This run uses the IHP SG13G2 PDK with a modified .lib file. The gates' delay, capacitance and power values were changed, so the results differ from those of the original IHP SG13G2. The other PDK files (.lef, .gds, wire RC) are unchanged.

===== src/rtl/ternary_sampler.sv =====
// ternary_sampler: turns random coin bytes into a stream of N ternary coefficients (byte mod 3, last one forced to 0)
module ternary_sampler #(
   parameter int N      = 701,
   parameter int COIN_W = 256
) (
   input  logic                   clk,
   input  logic                   rst,
   input  logic                   start,
   output logic                   coin_req,
   input  logic                   coin_valid,
   input  logic [COIN_W-1:0]      coin_data,
   output logic                   coef_valid,
   input  logic                   coef_ready,
   output logic [1:0]             coef_data,
   output logic [$clog2(N)-1:0]   coef_index,
   output logic                   busy,
   output logic                   done
);
   localparam int NB = COIN_W / 8;
   localparam int IW = $clog2(N);
   localparam int PW = (NB > 1) ? $clog2(NB) : 1;
   localparam logic [IW-1:0] LAST_IDX = IW'(N - 2);
   localparam logic [PW-1:0] LAST_PTR = PW'(NB - 1);

   typedef enum logic [2:0] {IDLE, FETCH, EMIT, ZERO, DONE} state_t;
   state_t state, nxt;

   logic [COIN_W-1:0] coin_buf;
   logic [PW-1:0]     ptr;
   logic [IW-1:0]     idx;
   logic [7:0]        rem;
   logic              xfer;

   // the buffer shifts right on every consumed byte, so the current byte is always the low one
   assign rem = coin_buf[7:0] % 8'd3;

   always_comb begin
      nxt        = state;
      coin_req   = state == FETCH;
      coef_valid = state == EMIT || state == ZERO;
      coef_data  = state == EMIT ? rem[1:0] : 2'b00;
      coef_index = idx;
      busy       = state != IDLE;
      done       = state == DONE;
      xfer       = coef_valid && coef_ready;
      case (state)
         IDLE:  nxt = start ? FETCH : IDLE;
         FETCH: nxt = coin_valid ? EMIT : FETCH;
         EMIT:  nxt = !xfer ? EMIT : idx == LAST_IDX ? ZERO : ptr == LAST_PTR ? FETCH : EMIT;
         ZERO:  nxt = xfer ? DONE : ZERO;
         DONE:  nxt = IDLE;
         default: nxt = IDLE;
      endcase
   end

   always_ff @(posedge clk) begin
      if (rst) begin
         state    <= IDLE;
         coin_buf <= '0;
         ptr      <= '0;
         idx      <= '0;
      end else begin
         state <= nxt;
         if (state == IDLE && start) idx <= '0;
         if (state == FETCH && coin_valid) begin
            coin_buf <= coin_data;
            ptr      <= '0;
         end
         if (state == EMIT && coef_ready) begin
            coin_buf <= coin_buf >> 8;
            ptr      <= ptr + 1'b1;
            idx      <= idx + 1'b1;
         end
      end
   end
endmodule

===== config.mk =====
export PLATFORM = ihp-sg13g2
export DESIGN_NAME = ternary_sampler
export DESIGN_NICKNAME = d
export VERILOG_FILES = /design/src/rtl/ternary_sampler.sv
export SDC_FILE = /design/constraint.sdc
export NUM_CORES = 1
export LEC_CHECK = 0
export ABC_AREA = 1
export BUFFER_PORTS_ARGS = -buffer_cell sg13g2_buf_2
export CAP_MARGIN = 10
export CORE_MARGIN = 22
export CORE_UTILIZATION = 39
export CTS_CLUSTER_SIZE = 4
export DETAILED_ROUTE_END_ITERATION = 12
export GPL_TIMING_DRIVEN = 0
export LIB_FILES = /design/modified/sg13g2_stdcell_typ_1p20V_25C.lib
export SLEW_MARGIN = 15
export SYNTH_ARGS = -nofsm -noshare
export SYNTH_HDL_FRONTEND = slang
export SYNTH_SLANG_ARGS = --single-unit

===== constraint.sdc =====
create_clock -name clk -period 1.87 [get_ports clk]
set_input_delay 0.0935 -clock clk [delete_from_list [all_inputs] [get_ports clk]]
set_output_delay 0.0935 -clock clk [all_outputs]
set_load 0.02 [all_outputs]

===== ihp-sg13g2_excerpts/config.mk =====
# From ihp-sg13g2/config.mk (excerpt)
# The design's config.mk overrides what is set with ?=.
export DONT_USE_CELLS += \
sg13g2_lgcp_1 \
sg13g2_sighold \
sg13g2_slgcp_1 \
sg13g2_dfrbp_2
export MIN_ROUTING_LAYER    ?= Metal2
export MAX_ROUTING_LAYER    ?= Metal5

===== ihp-sg13g2_excerpts/tech.lef =====
# From ihp-sg13g2/lef/sg13g2_tech.lef (excerpt)
LAYER Metal1
  TYPE ROUTING ;
  DIRECTION HORIZONTAL ;
  PITCH 0.42 ;
  WIDTH 0.16 ;
END Metal1
LAYER Metal2
  TYPE ROUTING ;
  DIRECTION VERTICAL ;
  PITCH 0.48 ;
  WIDTH 0.20 ;
END Metal2
LAYER Metal3
  TYPE ROUTING ;
  DIRECTION HORIZONTAL ;
  PITCH 0.42 ;
  WIDTH 0.20 ;
END Metal3
LAYER Metal4
  TYPE ROUTING ;
  DIRECTION VERTICAL ;
  PITCH 0.48 ;
  WIDTH 0.20 ;
END Metal4
LAYER Metal5
  TYPE ROUTING ;
  DIRECTION HORIZONTAL ;
  PITCH 0.42 ;
  WIDTH 0.20 ;
END Metal5
# From ihp-sg13g2/lef/sg13g2_stdcell.lef (excerpt)
SITE CoreSite
  CLASS CORE ;
  SIZE 0.48 BY 3.78 ;
END CoreSite

===== ihp-sg13g2_excerpts/setRC.tcl =====
# From ihp-sg13g2/setRC.tcl (excerpt)
# kohm/um and pF/um, for estimates until the routed wires are extracted.
set_layer_rc -layer Metal2 -resistance 2.53519E-03 -capacitance 1.69121E-04
set_layer_rc -layer Metal3 -resistance 1.54329E-03 -capacitance 1.82832E-04
set_layer_rc -layer Metal4 -resistance 6.31424E-04 -capacitance 1.66454E-04
set_layer_rc -layer Metal5 -resistance 6.84051E-04 -capacitance 8.57431E-05
set_wire_rc -signal -resistance 2.07259E-03 -capacitance 1.73072E-04
set_wire_rc -clock -resistance 2.48603E-03 -capacitance 1.44812E-04

===== ihp-sg13g2_excerpts/modified/cells.lib =====
/* Modified .lib (not the original IHP SG13G2 values) */
/* An excerpt, not the whole library; the values are the modified ones that the flow read. Cells:
   for some kinds of gate, the type with the most total area after synthesis of the first run. It
   also covers part of the worst setup path after synthesis of the first run. Some of that path's
   arcs have their delay table, with only the index points near the path's slews and loads. Where
   several tables fit an arc's edges, the slowest sets its delay; tables that set no delay on this
   path are left out. The other tables are samples, cut to their first index points. Everything else
   is left out. */
/* /design/modified/sg13g2_stdcell_typ_1p20V_25C.lib (modified) */
library (sg13g2_stdcell_typ_1p20V_25C) {
  delay_model : table_lookup;
  capacitive_load_unit (1,pf);
  leakage_power_unit : "1pW";
  time_unit : "1ns";
  voltage_unit : "1V";
  nom_voltage : 1.2;
  power_lut_template (POWER_7x7ds1) {
    variable_1 : input_transition_time;
    variable_2 : total_output_net_capacitance;
  }
  lu_table_template (TIMING_DELAY_7x7ds1) {
    variable_1 : input_net_transition;
    variable_2 : total_output_net_capacitance;
  }
  power_lut_template (passive_POWER_7x1ds1) {
    variable_1 : input_transition_time;
  }
  cell (sg13g2_a21oi_1) {
    area : 9.072;
    cell_leakage_power : 180.874;
    pin (Y) {
      direction : "output";
      function : "!((A1*A2)+B1)";
    }
    pin (A1) {
      direction : "input";
      capacitance : 0.00322489;
    }
    pin (A2) {
      direction : "input";
      capacitance : 0.00326295;
    }
    pin (B1) {
      direction : "input";
      capacitance : 0.00307977;
    }
  }
  cell (sg13g2_a21oi_2) {
    area : 14.5152;
    pin (Y) {
      direction : "output";
      function : "!((A1*A2)+B1)";
      timing () {
        related_pin : "B1";
        timing_sense : negative_unate;
        timing_type : combinational;
        when : "(A1 * !A2)";
        cell_rise (TIMING_DELAY_7x7ds1) {
          index_1 ("0.0186, 0.0966, 0.174");
          index_2 ("0.001, 0.0468");
          values ( \
            "0.0570829, 0.251621", \
            "0.0937971, 0.301656", \
            "0.11526, 0.349796" \
          );
        }
      }
    }
    pin (A1) {
      direction : "input";
      capacitance : 0.00621995;
    }
    pin (A2) {
      direction : "input";
      capacitance : 0.0065059;
    }
    pin (B1) {
      direction : "input";
      capacitance : 0.00603492;
    }
  }
  cell (sg13g2_and3_1) {
    area : 12.7008;
    cell_leakage_power : 173.061;
    pin (X) {
      direction : "output";
      function : "(A*B*C)";
      timing () {
        related_pin : "A";
        timing_sense : positive_unate;
        timing_type : combinational;
        cell_rise (TIMING_DELAY_7x7ds1) {
          index_1 ("0.0186, 0.0966");
          index_2 ("0.001, 0.0234, 0.039");
          values ( \
            "0.113275, 0.20854, 0.263933", \
            "0.153342, 0.249251, 0.305007" \
          );
        }
      }
    }
    pin (A) {
      direction : "input";
      capacitance : 0.00304286;
    }
    pin (B) {
      direction : "input";
      capacitance : 0.00301729;
    }
    pin (C) {
      direction : "input";
      capacitance : 0.00302698;
    }
  }
  cell (sg13g2_buf_1) {
    area : 7.2576;
    cell_leakage_power : 189.745;
    pin (X) {
      direction : "output";
      function : "A";
      timing () {
        related_pin : "A";
        timing_sense : positive_unate;
        timing_type : combinational;
        cell_rise (TIMING_DELAY_7x7ds1) {
          index_1 ("0.0186, 0.0966, 0.174");
          index_2 ("0.001, 0.0234");
          values ( \
            "0.055168, 0.128", \
            "0.0921015, 0.165643", \
            "0.115205, 0.189565" \
          );
        }
      }
      internal_power () {
        related_pin : "A";
        rise_power (POWER_7x7ds1) {
          index_1 ("0.0186, 0.0966");
          index_2 ("0.001, 0.0234, 0.039");
          values ( \
            "0.00531441, 0.00569571, 0.00568592", \
            "0.00506204, 0.00537457, 0.005446" \
          );
        }
      }
    }
    pin (A) {
      direction : "input";
      capacitance : 0.00217285;
    }
  }
  cell (sg13g2_dfrbpq_1) {
    area : 48.9888;
    cell_leakage_power : 735.143;
    pin (Q) {
      direction : "output";
      function : "IQ";
      timing () {
        related_pin : "CLK";
        timing_sense : non_unate;
        timing_type : rising_edge;
        cell_rise (TIMING_DELAY_7x7ds1) {
          index_1 ("0.0186, 0.0966, 0.174");
          index_2 ("0.0234, 0.039");
          values ( \
            "0.261436, 0.312549", \
            "0.306448, 0.357698", \
            "0.336595, 0.387832" \
          );
        }
      }
    }
    pin (CLK) {
      direction : "input";
      capacitance : 0.0026035;
      internal_power () {
        rise_power (passive_POWER_7x1ds1) {
          index_1 ("0.0186, 0.0966, 0.174");
          values ( \
            "0.0122619, 0.0118332, 0.0118625" \
          );
        }
      }
    }
    pin (D) {
      direction : "input";
      capacitance : 0.00133444;
    }
    pin (RESET_B) {
      direction : "input";
      capacitance : 0.00478146;
    }
    ff (IQ,IQN) {
      clear : "RESET_B'";
      clocked_on : "CLK";
      next_state : "D";
    }
  }
  cell (sg13g2_inv_1) {
    area : 5.4432;
    cell_leakage_power : 107.105;
    pin (Y) {
      direction : "output";
      function : "!(A)";
    }
    pin (A) {
      direction : "input";
      capacitance : 0.00283878;
    }
  }
  cell (sg13g2_inv_4) {
    area : 10.8864;
    pin (Y) {
      direction : "output";
      function : "!(A)";
      timing () {
        related_pin : "A";
        timing_sense : negative_unate;
        timing_type : combinational;
        cell_fall (TIMING_DELAY_7x7ds1) {
          index_1 ("0.0186, 0.0966, 0.174, 0.3294");
          index_2 ("0.001, 0.0936");
          values ( \
            "0.0204934, 0.090864", \
            "0.0402952, 0.148273", \
            "0.0503167, 0.19105", \
            "0.062817, 0.255093" \
          );
        }
      }
    }
    pin (A) {
      direction : "input";
      capacitance : 0.0111089;
    }
  }
  cell (sg13g2_nand2_1) {
    area : 7.2576;
    cell_leakage_power : 108.869;
    pin (Y) {
      direction : "output";
      function : "!(A*B)";
    }
    pin (A) {
      direction : "input";
      capacitance : 0.00314566;
    }
    pin (B) {
      direction : "input";
      capacitance : 0.00324615;
    }
  }
  cell (sg13g2_nand2_2) {
    area : 10.8864;
    pin (Y) {
      direction : "output";
      function : "!(A*B)";
      timing () {
        related_pin : "A";
        timing_sense : negative_unate;
        timing_type : combinational;
        cell_fall (TIMING_DELAY_7x7ds1) {
          index_1 ("0.0186, 0.0966, 0.174, 0.3294");
          index_2 ("0.001, 0.0468");
          values ( \
            "0.0383074, 0.177312", \
            "0.0671566, 0.234441", \
            "0.083434, 0.284063", \
            "0.105343, 0.362135" \
          );
        }
      }
    }
    pin (A) {
      direction : "input";
      capacitance : 0.00609487;
    }
    pin (B) {
      direction : "input";
      capacitance : 0.00622731;
    }
  }
  cell (sg13g2_nor2_1) {
    area : 7.2576;
    cell_leakage_power : 136.824;
    pin (Y) {
      direction : "output";
      function : "!(A+B)";
      internal_power () {
        related_pin : "B";
        rise_power (POWER_7x7ds1) {
          index_1 ("0.0186, 0.0966, 0.174");
          index_2 ("0.001, 0.0234, 0.039");
          values ( \
            "0.00227585, 0.00270153, 0.00270408", \
            "0.00219086, 0.00244346, 0.00247965", \
            "0.00234786, 0.00242092, 0.00244032" \
          );
        }
      }
    }
    pin (A) {
      direction : "input";
      capacitance : 0.00243254;
    }
    pin (B) {
      direction : "input";
      capacitance : 0.00233525;
    }
  }
  cell (sg13g2_nor2_2) {
    area : 10.8864;
    pin (Y) {
      direction : "output";
      function : "!(A+B)";
      timing () {
        related_pin : "A";
        timing_sense : negative_unate;
        timing_type : combinational;
        cell_rise (TIMING_DELAY_7x7ds1) {
          index_1 ("0.0186, 0.0966");
          index_2 ("0.001, 0.0234, 0.039");
          values ( \
            "0.0405764, 0.109389, 0.156107", \
            "0.0646099, 0.141005, 0.188543" \
          );
        }
      }
    }
    pin (A) {
      direction : "input";
      capacitance : 0.00464266;
    }
    pin (B) {
      direction : "input";
      capacitance : 0.00448346;
    }
  }
  cell (sg13g2_o21ai_1) {
    area : 9.072;
    cell_leakage_power : 210.222;
    pin (Y) {
      direction : "output";
      function : "!((A1+A2)*B1)";
      timing () {
        related_pin : "A2";
        timing_sense : negative_unate;
        timing_type : combinational;
        cell_fall (TIMING_DELAY_7x7ds1) {
          index_1 ("0.0186, 0.0966");
          index_2 ("0.001, 0.0234, 0.039");
          values ( \
            "0.0428614, 0.145704, 0.215667", \
            "0.0681965, 0.183928, 0.254795" \
          );
        }
      }
    }
    pin (A1) {
      direction : "input";
      capacitance : 0.00310183;
    }
    pin (A2) {
      direction : "input";
      capacitance : 0.00307335;
    }
    pin (B1) {
      direction : "input";
      capacitance : 0.00295286;
    }
  }
  cell (sg13g2_tiehi) {
    area : 7.2576;
    cell_leakage_power : 64.4534;
    pin (L_HI) {
      direction : "output";
      function : "1";
    }
  }
}

# results with the modified .lib
# Word level (Yosys, flattened, before mapping)
# Cells that the tools add are included.
# Widths: inputs -> output; s select.
# totals
reg_bits	274
in_bits	261
output_inout_bits	16
word_cells	38
# classes
addsub	2
div_mod_pow	1
n_eq_ne	6
n_mux	14
reduce_logical	10
# op_table
operator	n
$mux 248	2
$mux 10	2
$pmux 3 s4	1
$add 10x1->10 const B	1
$eq 10x10->1 const B	1
$mux 2	5
$mux 5	2
$mod 8x2->8 const B	1
$eq 3x2->1 const B	2
$add 5x1->5 const B	1
$eq 5x5->1 const B	1
$logic_and 1x1->1	4
$reduce_bool 2->1	2
$eq 3x1->1 const B	1
$eq 3x3->1 const B	1
$logic_not 3->1	1
$mux 3	1
$reduce_bool 3->1	1
$reduce_or 2->1	1
$logic_or 1x1->1	1
$mux 1	1

# Depth between registers and ports, before layout
# Gate-level depths: netlist of the first run.
# logic_depth
ltp_word	5
mapped_depth	15
ltp_nobuf	15

# Worst setup path after synthesis of the first run
# OpenSTA, ideal clock, no wires.
# synth_timing
path_kind	register -> register
from	reg idx[0] (netlist: coef_index[0])
to	reg idx[9] (netlist: coef_index[9])
setup_ps	152
arrival_ps	1295
t_required_ps	1718
slack_ps	423
path_stages_with_launch	13
n_path_buf	0
period_less_slack_ps	1447
path_cell_list	dfrbpq_1 inv_4 nor2_2 nand2_2 nor2_2 inv_4 nor2_2 nand2_2 nor2b_2 nand3_1 nor2b_2 o21ai_1 a21oi_2
# synth_between
elab_chain_len	2
# synth_rtl
item	line	rtl
start: declaration	30	logic [IW-1:0] idx;
start signal: assignment	72	idx <= idx + 1'b1;
$add 10x1->10	72	
$mux 10	69	if (state == EMIT && coef_ready) begin
# No other way between the ends.
# A chain may end at the register's enable or synchronous reset.

# Worst setup path in the final report of the first run
# layout_timing
from	reg coin_buf[7]
to	out coef_data[0]
# layout_between
elab_chain_len	2
# layout_rtl
item	line	rtl
start: declaration	28	logic [COIN_W-1:0] coin_buf;
start signal: assignment	66	coin_buf <= coin_data;
start signal: assignment	70	coin_buf <= coin_buf >> 8;
$mod 8x2->8	35	assign rem = coin_buf[7:0] % 8'd3;
$mux 2	41	coef_data = state == EMIT ? rem[1:0] : 2'b00;
end: declaration	14	output logic [1:0] coef_data,
# No other way between the ends.

# The excerpt's cells in the synthesized netlist of the first run
# synth_cells_by_type
cell_type	n	area_um2
dfrbpq_1	274	13422.9
nor2_1	507	3679.6
buf_1	100	725.8
o21ai_1	34	308.4
a21oi_1	26	235.9
inv_1	37	201.4
nand2_1	19	137.9
nor2_2	12	130.6
inv_4	4	43.5
nand2_2	2	21.8
a21oi_2	1	14.5
and3_1	1	12.7
tiehi	1	7.3
other types (16)	579	6442.7
all cells	1597	25385.0

# Worst setup path after synthesis of the first run, arc by arc
# OpenSTA, ideal clock, no wires.
# synth_launch
path_kind	register -> register
launch_clk_at_ns	0.0000
# synth_path_arcs
cell_type	pins	edges	input_slew_ns	output_load_pF	cell_delay_ns
dfrbpq_1	CLK->Q	rise->rise	0.0000	0.0377	0.2975
inv_4	A->Y	rise->fall	0.1892	0.0079	0.0624
nor2_2	A->Y	fall->rise	0.0466	0.0185	0.1051
nand2_2	A->Y	rise->fall	0.0990	0.0075	0.0915
nor2_2	B->Y	fall->rise	0.0752	0.0113	0.0843
inv_4	A->Y	rise->fall	0.0749	0.0138	0.0482
nor2_2	B->Y	fall->rise	0.0329	0.0126	0.0737
nand2_2	A->Y	rise->fall	0.0768	0.0076	0.0828
nor2b_2	A->Y	fall->rise	0.0761	0.0085	0.0719
nand3_1	A->Y	rise->fall	0.0645	0.0072	0.1359
nor2b_2	A->Y	fall->rise	0.1366	0.0056	0.0754
o21ai_1	A2->Y	rise->fall	0.0633	0.0059	0.0814
a21oi_2	B1->Y	fall->rise	0.0756	0.0013	0.0854
# synth_path_end
arrival_ns	1.2955
t_required_ns	1.7184
slack_ns	0.4229

# results with the modified .lib
==> metrics.yaml, run 1 <==
outcome: "complete, but fails checks"
failed_checks: "fanout limit, setup timing"
setup-tns-final_ps: -280
leakage_nw: 2430
reg2reg_setup_slack_ps: 80
arrival_ps: 1930
switching_share_pct: 16.8
hold_viol_final: 0
max_cap_violations: 0
yosys-top-cells-area: "dfrbpq_1 53%, nor2_1 14%, nor3_1 9.4%"
p_clk_share_pct: 45.1
grt_pass1_vias: 15600
drc: 0
path_class: "flip-flop to output port"
netlist.area_leader.share_pct: 52.9
reg2reg_from: "state[2]"
highest_layer: "Metal5"
die_width_um: 299
layout-drive-gt1-share_pct: 21.6
start_util_pct: 39.3
reg2reg_to: "coin_buf[169]"
cp.required_ps: 1780
fmax_ghz: 0.495
muxShareOfSynthArea_pct: 0
synth_cells: 1597
fin_hold_ws_ps: 30.1
p_int_mw: 17.4
hpwl_um: 53500
synth_compound_area_share_pct: 2.97
fin_crit_ps: 2020
cp_cell_sequence: "buf_2 -> nor3_2 -> nor2_2 -> nor2b_1 -> nor2_1 -> nor2b_2 -> nor2_2 -> nor3_2 -> nor2_2 -> nor2b_2 -> nor2_2 -> nor2_2 -> nor2_2 -> nor2b_2 -> buf_8"
synth.avg_cell_area_um2: 15.9
die_h_um: 299
post-place-cells: 2269
core_area_mm2: 0.0646
ant_nets: 0
synth_top_area_cell: "dfrbpq_1"
cts_buffers: 86
crit_family: "simple AND/OR/NAND/NOR gates"
synth_area_mm2: 0.0254
hold_class: "primary input to flip-flop"
grt_max_degree: 17
seq_power_share_pct: 46.4
wl_per_cell_um: 28.0
area_growth_pct: 58.4
clk_path_buf_depth: 3
wl_metal4_um: 3880
crit_buf_inv: 2
stdcell_count: 2653
cp_slowest_cell: "dfrbpq_2"
dieArea_mm2: 0.0895
ys_ff_latch: 274
rsz0062_at_grt: "yes"
fin_skew_ps: 10.1
yosysMostFrequentCell: "nor2_1"
wl_metal3_um: 30500
cp_max_fo: 4
htree_levels: 4
taps: 0
clock_latency_ps: 440
cts.clk_slew.worst_paths_ps: 20
nets: 2904
endpoint_kind: "output port"
netSwitchingPower_mw: 3.51
holdPathStages: 3
globalplace.congestion: 0.549
crit_top_cell: "nor2_2"
io_buffers: 275
grt.total_usage_pct: 10.7
overflow: 0
fp-row-count: 67
tightest_slew_ps: 319
synth_cell_types: 29
yosys.area_share.xor_xnor_pct: 0
antenna_found_initial: 0
netlist_top_cells_count: "507 x nor2_1, 274 x dfrbpq_1, 263 x nor3_1, 209 x nor4_1, 100 x buf_1"
hold_end: "state[0]"
viasPerCell: 5.75
p_per_area_mw_per_mm2: 520
worstRegToRegCells: 17
dr_total_vias: 15300
fin_ws_ps: -150
clockRootBuffer: "buf_8"
setup_viol: 2
yosysWarnings: 1
wl_metal2_um: 40000
min_period_over_period_pct: 108
ir_worst_vdd_mv: 7.44
drv_fanout: 1
power_mw: 20.9
drtPass1Iterations: 5
max_stage_delay_ps: 240
pwr-share-comb_pct: 8.4
cts_tree: "done"
drtIter0Drc: 1068
synth-simple-area-share_pct: 37.1
grt_pass1_wl_um: 111000
critPathLaunchType: "flip-flop"
pin_count: 277
diodes: 0
ys.flop_type: "dfrbpq_1"
yosysSeqAreaShare_pct: 52.9
slew-limit-headroom_pct: 87.3
cts.sinks: 274
final_max_slew_viol_count: 0
routed_wl_um: 74400
min_from: "rst"
synth_comb_area_leader: "simple AND/OR/NAND/NOR gates"
## sequential cells by signal, summed over array words and instances (netlist names)
signal	cells
coin_buf	256
state	3
ptr	5
coef_index	10
## worst max path at each step
stage,start,endpoint,slack [ps],cells after the start
after floorplan,coef_index[0],coef_index[9],420,12
after global placement,coin_buf[6],coef_data[0],260,16
after detailed placement,state[2],coin_buf[140],-750,17
after CTS,coin_buf[7],coef_data[0],-160,15
after global routing,coin_buf[7],coef_data[0],-310,15
final,coin_buf[7],coef_data[0],-150,15
## area by class of cell
class | count | area [um2]
plain buffers | 145 | 1530
clock buffers | 97 | 4380
clock inverters | 1 | 7.26
fillers | 3111 | 24300
inverters | 45 | 285
multi-input cells | 1132 | 10500
flip-flops and latches | 274 | 13400
tie cells | 274 | 1990
repair buffers | 685 | 8120
## cells in the final DEF (no fill, tap or decap), types with 4 or more instances in the layout
master         count
a21oi_1           26
nor2_2            23
nor4_2            44
nor2_1           496
buf_16           100
buf_8             27
inv_2              8
nor4_1           191
buf_2            325
a22oi_1            6
a221oi_1           9
dfrbpq_1         271
buf_1            201
nand2_1           17
nor3_2            11
inv_4              5
nor2b_2            7
nor3_1           256
dlygate4sd3_1    259
buf_4             15
o21ai_1           34
tiehi            274
inv_1             33
nand2_2            4
## logic make-up after synthesis
family                 after synthesis
and+or+nand+nor                   1056
DFF                                274
buffers and inverters              190
AOI/OAI and AO/OA                   76
other                                1
## metrics by stage
step / utilization, % / setup WS [ps] / instance area [um2]
floorplan: - / 423 / 27400
global placement: 46.3 / 258 / 29900
finish: 62.3 / -150 / 40200
global route: 62.3 / -313 / 40200
detailed placement: 47.7 / -750 / 30800
CTS: 61.4 / -156 / 39600
## worst register-to-register path: stages, from the launching register on
cell	delay, ps
dfrbpq_1	190
buf_4	100
nor2_2	80
inv_2	50
nor2_2	70
nand2_2	110
buf_8	110
inv_4	60
nor2_2	50
inv_2	40
buf_8	80
buf_16	90
buf_16	90
buf_8	100
buf_8	90
buf_4	120
nor2_1	50
nor4_1	130
## routing by layer
layer / up-vias / track usage (%)
Metal1: 7635 / -
Metal2: 7074 / 27.9
Metal4: 6 / 0.524
Metal3: 536 / 15.7
Metal5: - / 0
## power by group through the flow
| stage | logic (mW) | clock network [mW] | registers [mW] |
|---|---|---|---|
| finish | 1.76 | 9.44 | 9.71 |
| detailed placement | 1.30 | 0 | 9.76 |
| global route | 1.94 | 9.76 | 9.74 |
| global placement | 1.20 | 0 | 9.75 |
| floorplan | 0.798 | 0 | 9.70 |
| CTS | 1.66 | 9.48 | 9.70 |
## timing repair
action                                 in CTS  in global routing
endpoints found under the hold margin     259                  0
setup buffers                               3                  8
resized for setup                          55                 72
setup endpoints to repair                 240                229
pin swaps                                   9                 15
hold buffers                              259                  0
Power figures use the tool's default switching activity.
==> run 2, diff against run 1 <==
--- a/config.mk
+++ b/config.mk
@@ -14,6 +14,7 @@
 export DETAILED_ROUTE_END_ITERATION = 12
 export GPL_TIMING_DRIVEN = 0
 export LIB_FILES = /design/modified/sg13g2_stdcell_typ_1p20V_25C.lib
+export REMOVE_ABC_BUFFERS = 1
 export SLEW_MARGIN = 15
 export SYNTH_ARGS = -nofsm -noshare
 export SYNTH_HDL_FRONTEND = slang
# results with the modified .lib
==> run 2 against run 1 <==
- the run still ends with fanout limit, setup timing unresolved
- via count down 0.37%
- largest power group unchanged
- first-iteration DRC count is 2.0% higher
- critical path depth did not move
- die area did not move
==> metrics.yaml, run 2 (synthesis gave the netlist of run 1 again) <==
outcome: "complete, but fails checks"  # unchanged
failed_checks: "fanout limit, setup timing"  # unchanged
grt_max_degree: 17  # unchanged
fp-row-count: 67  # unchanged
fin_skew_ps: 7.22  # was 10.1 ps
wl_per_cell_um: 28.7  # was 28.0 um
diodes: 0  # unchanged
area_growth_pct: 61.7  # was 58.4%
fin_ws_ps: -200  # was -150 ps
pin_count: 277  # unchanged
dieArea_mm2: 0.0895  # unchanged
clk_path_buf_depth: 3  # unchanged
globalplace.congestion: 0.561  # was 0.549
grt_pass1_vias: 15400  # was 15,600
drc: 0  # unchanged
critPathLaunchType: "flip-flop"  # unchanged
setup_viol: 6  # was 2
cts.sinks: 274  # unchanged
dr_total_vias: 15200  # was 15,300
hold_viol_final: 0  # unchanged
arrival_ps: 1980  # was 1930 ps
cp_max_fo: 5  # was 4
ant_nets: 0  # unchanged
cts_buffers: 86  # unchanged
mostFrequentLayoutCell: "nor2_1"  # unchanged
core_area_mm2: 0.0646  # unchanged
io_buffers: 276  # was 275
fmax_ghz: 0.483  # was 0.495 GHz
path_class: "flip-flop to output port"  # unchanged
grt_pass1_wl_um: 110000  # was 111,000 um
cts_tree: "done"  # unchanged
drtIter0Drc: 1089  # was 1,068
layout.cells.most_common_list: "487 x nor2_1, 329 x buf_2, 274 x tiehi, 269 x dfrbpq_1, 258 x dlygate4sd3_1"  # was 496 x nor2_1, 325 x buf_2, 274 x tiehi, 271 x dfrbpq_1, 259 x dlygate4sd3_1
viasPerCell: 5.79  # was 5.75
slew-limit-headroom_pct: 88.5  # was 87.3%
taps: 0  # unchanged
overflow: 0  # unchanged
leakage_nw: 2430  # about the same
fin_hold_ws_ps: 67.5  # was 30.1 ps
min_period_over_period_pct: 111  # was 108%
rsz0062_at_grt: "yes"  # unchanged
p_per_area_mw_per_mm2: 514  # was 520 mW/mm2
max_cap_violations: 0  # unchanged
layout-drive-gt1-share_pct: 24.7  # was 21.6%
die_h_um: 299  # unchanged
endpoint_kind: "output port"  # unchanged
routed_wl_um: 75300  # was 74,400 um
setup-tns-final_ps: -523  # was -280 ps
clock_latency_ps: 450  # was 440 ps
die_width_um: 299  # unchanged
hpwl_um: 49300  # was 53,500 um
clockRootBuffer: "buf_8"  # unchanged
grt.total_usage_pct: 10.5  # was 10.7%
largest_register_ff_count: 256  # unchanged
tightest_slew_ps: 289  # was 319 ps
antenna_found_initial: 0  # unchanged
ir_worst_vdd_mv: 8.38  # was 7.44 mV
nets: 2874  # was 2,904
cts.clk_slew.worst_paths_ps: 20  # about the same
regMostFlops: "coin_buf"  # unchanged
fin_crit_ps: 2070  # was 2020 ps
hold_class: "primary input to flip-flop"  # unchanged
htree_levels: 4  # unchanged
cp.required_ps: 1780  # about the same
drv_fanout: 1  # unchanged
start_util_pct: 39.3  # unchanged
drtPass1Iterations: 5  # unchanged
final_max_slew_viol_count: 0  # unchanged
==> run 2: power by group <==
part / total (mW) / internal [mW] / switching (mW)
Clock: 9.50 / 6.94 / 2.56
Combinational: 1.91 / 0.993 / 0.913
Sequential: 9.71 / 9.55 / 0.155
Total: 21.1 / 17.5 / 3.63
==> run 2: worst paths after layout <==
path | start | end | slack, ps | cells after the start
hold / removal | start | coef_index[8] | 70 | 5
hold reg to reg | coin_buf[96] | coin_buf[96] | 340 | 2
setup reg to reg | state[1] | coin_buf[172] | -100 | 18
setup / recovery | coin_buf[5] | coef_data[1] | -200 | 15
==> run 2: layout make-up <==
type | instances | area, um2
multi-input cells | 1132 | 10900
clock buffers | 97 | 4380
inverters | 45 | 334
tie cells | 274 | 1990
clock inverters | 1 | 7.26
fillers | 2946 | 23500
flip-flops and latches | 274 | 13400
repair buffers | 800 | 10000
==> run 2: metal layers <==
layer / routed length [um] / GRT usage, % / vias to the layer above
Metal1: - / - / 7564
Metal2: 39400 / 26.7 / 7062
Metal3: 32100 / 16.2 / 564
Metal4: 3670 / 0.375 / 4
Metal5: 16 / 0 / -
==> run 2: worst max-delay path, cell delays in order (launching register included) <==
cell	delay [ps]
dfrbpq_2	260
inv_4	60
nor3_2	140
nor2_2	80
nor2b_2	60
nor2_2	40
nor2b_2	80
nor2_2	70
nor3_2	120
nor2_2	70
nor2_2	100
nor2_2	70
nor2_2	70
nor2_2	50
nor3_2	120
buf_2	150
==> run 2: through the flow <==
stage / power (mW) / instances / area [um2] / utilization [%] / setup slack [ps]
2_1_floorplan: 10.6 / 1725 / 25800 / - / -7490
4_1_cts: 20.8 / 2595 / 39300 / 60.9 / -150
5_1_grt: 21.6 / 2623 / 41100 / 63.6 / -366
6_report: 21.1 / 2623 / 41100 / 63.6 / -200
3_5_place_dp: 10.9 / 2234 / 30000 / 46.5 / -1430
3_3_place_gp: 11.4 / 2001 / 28400 / 43.9 / -17420
==> run 2: what timing repair did <==
action | in CTS | in global routing
setup buffers | 5 | 31
resized for setup | 147 | 194
pin swaps | 7 | 26
hold buffers | 258 | 0
hold endpoints to repair | 259 | 0
setup endpoints to repair | 274 | 252
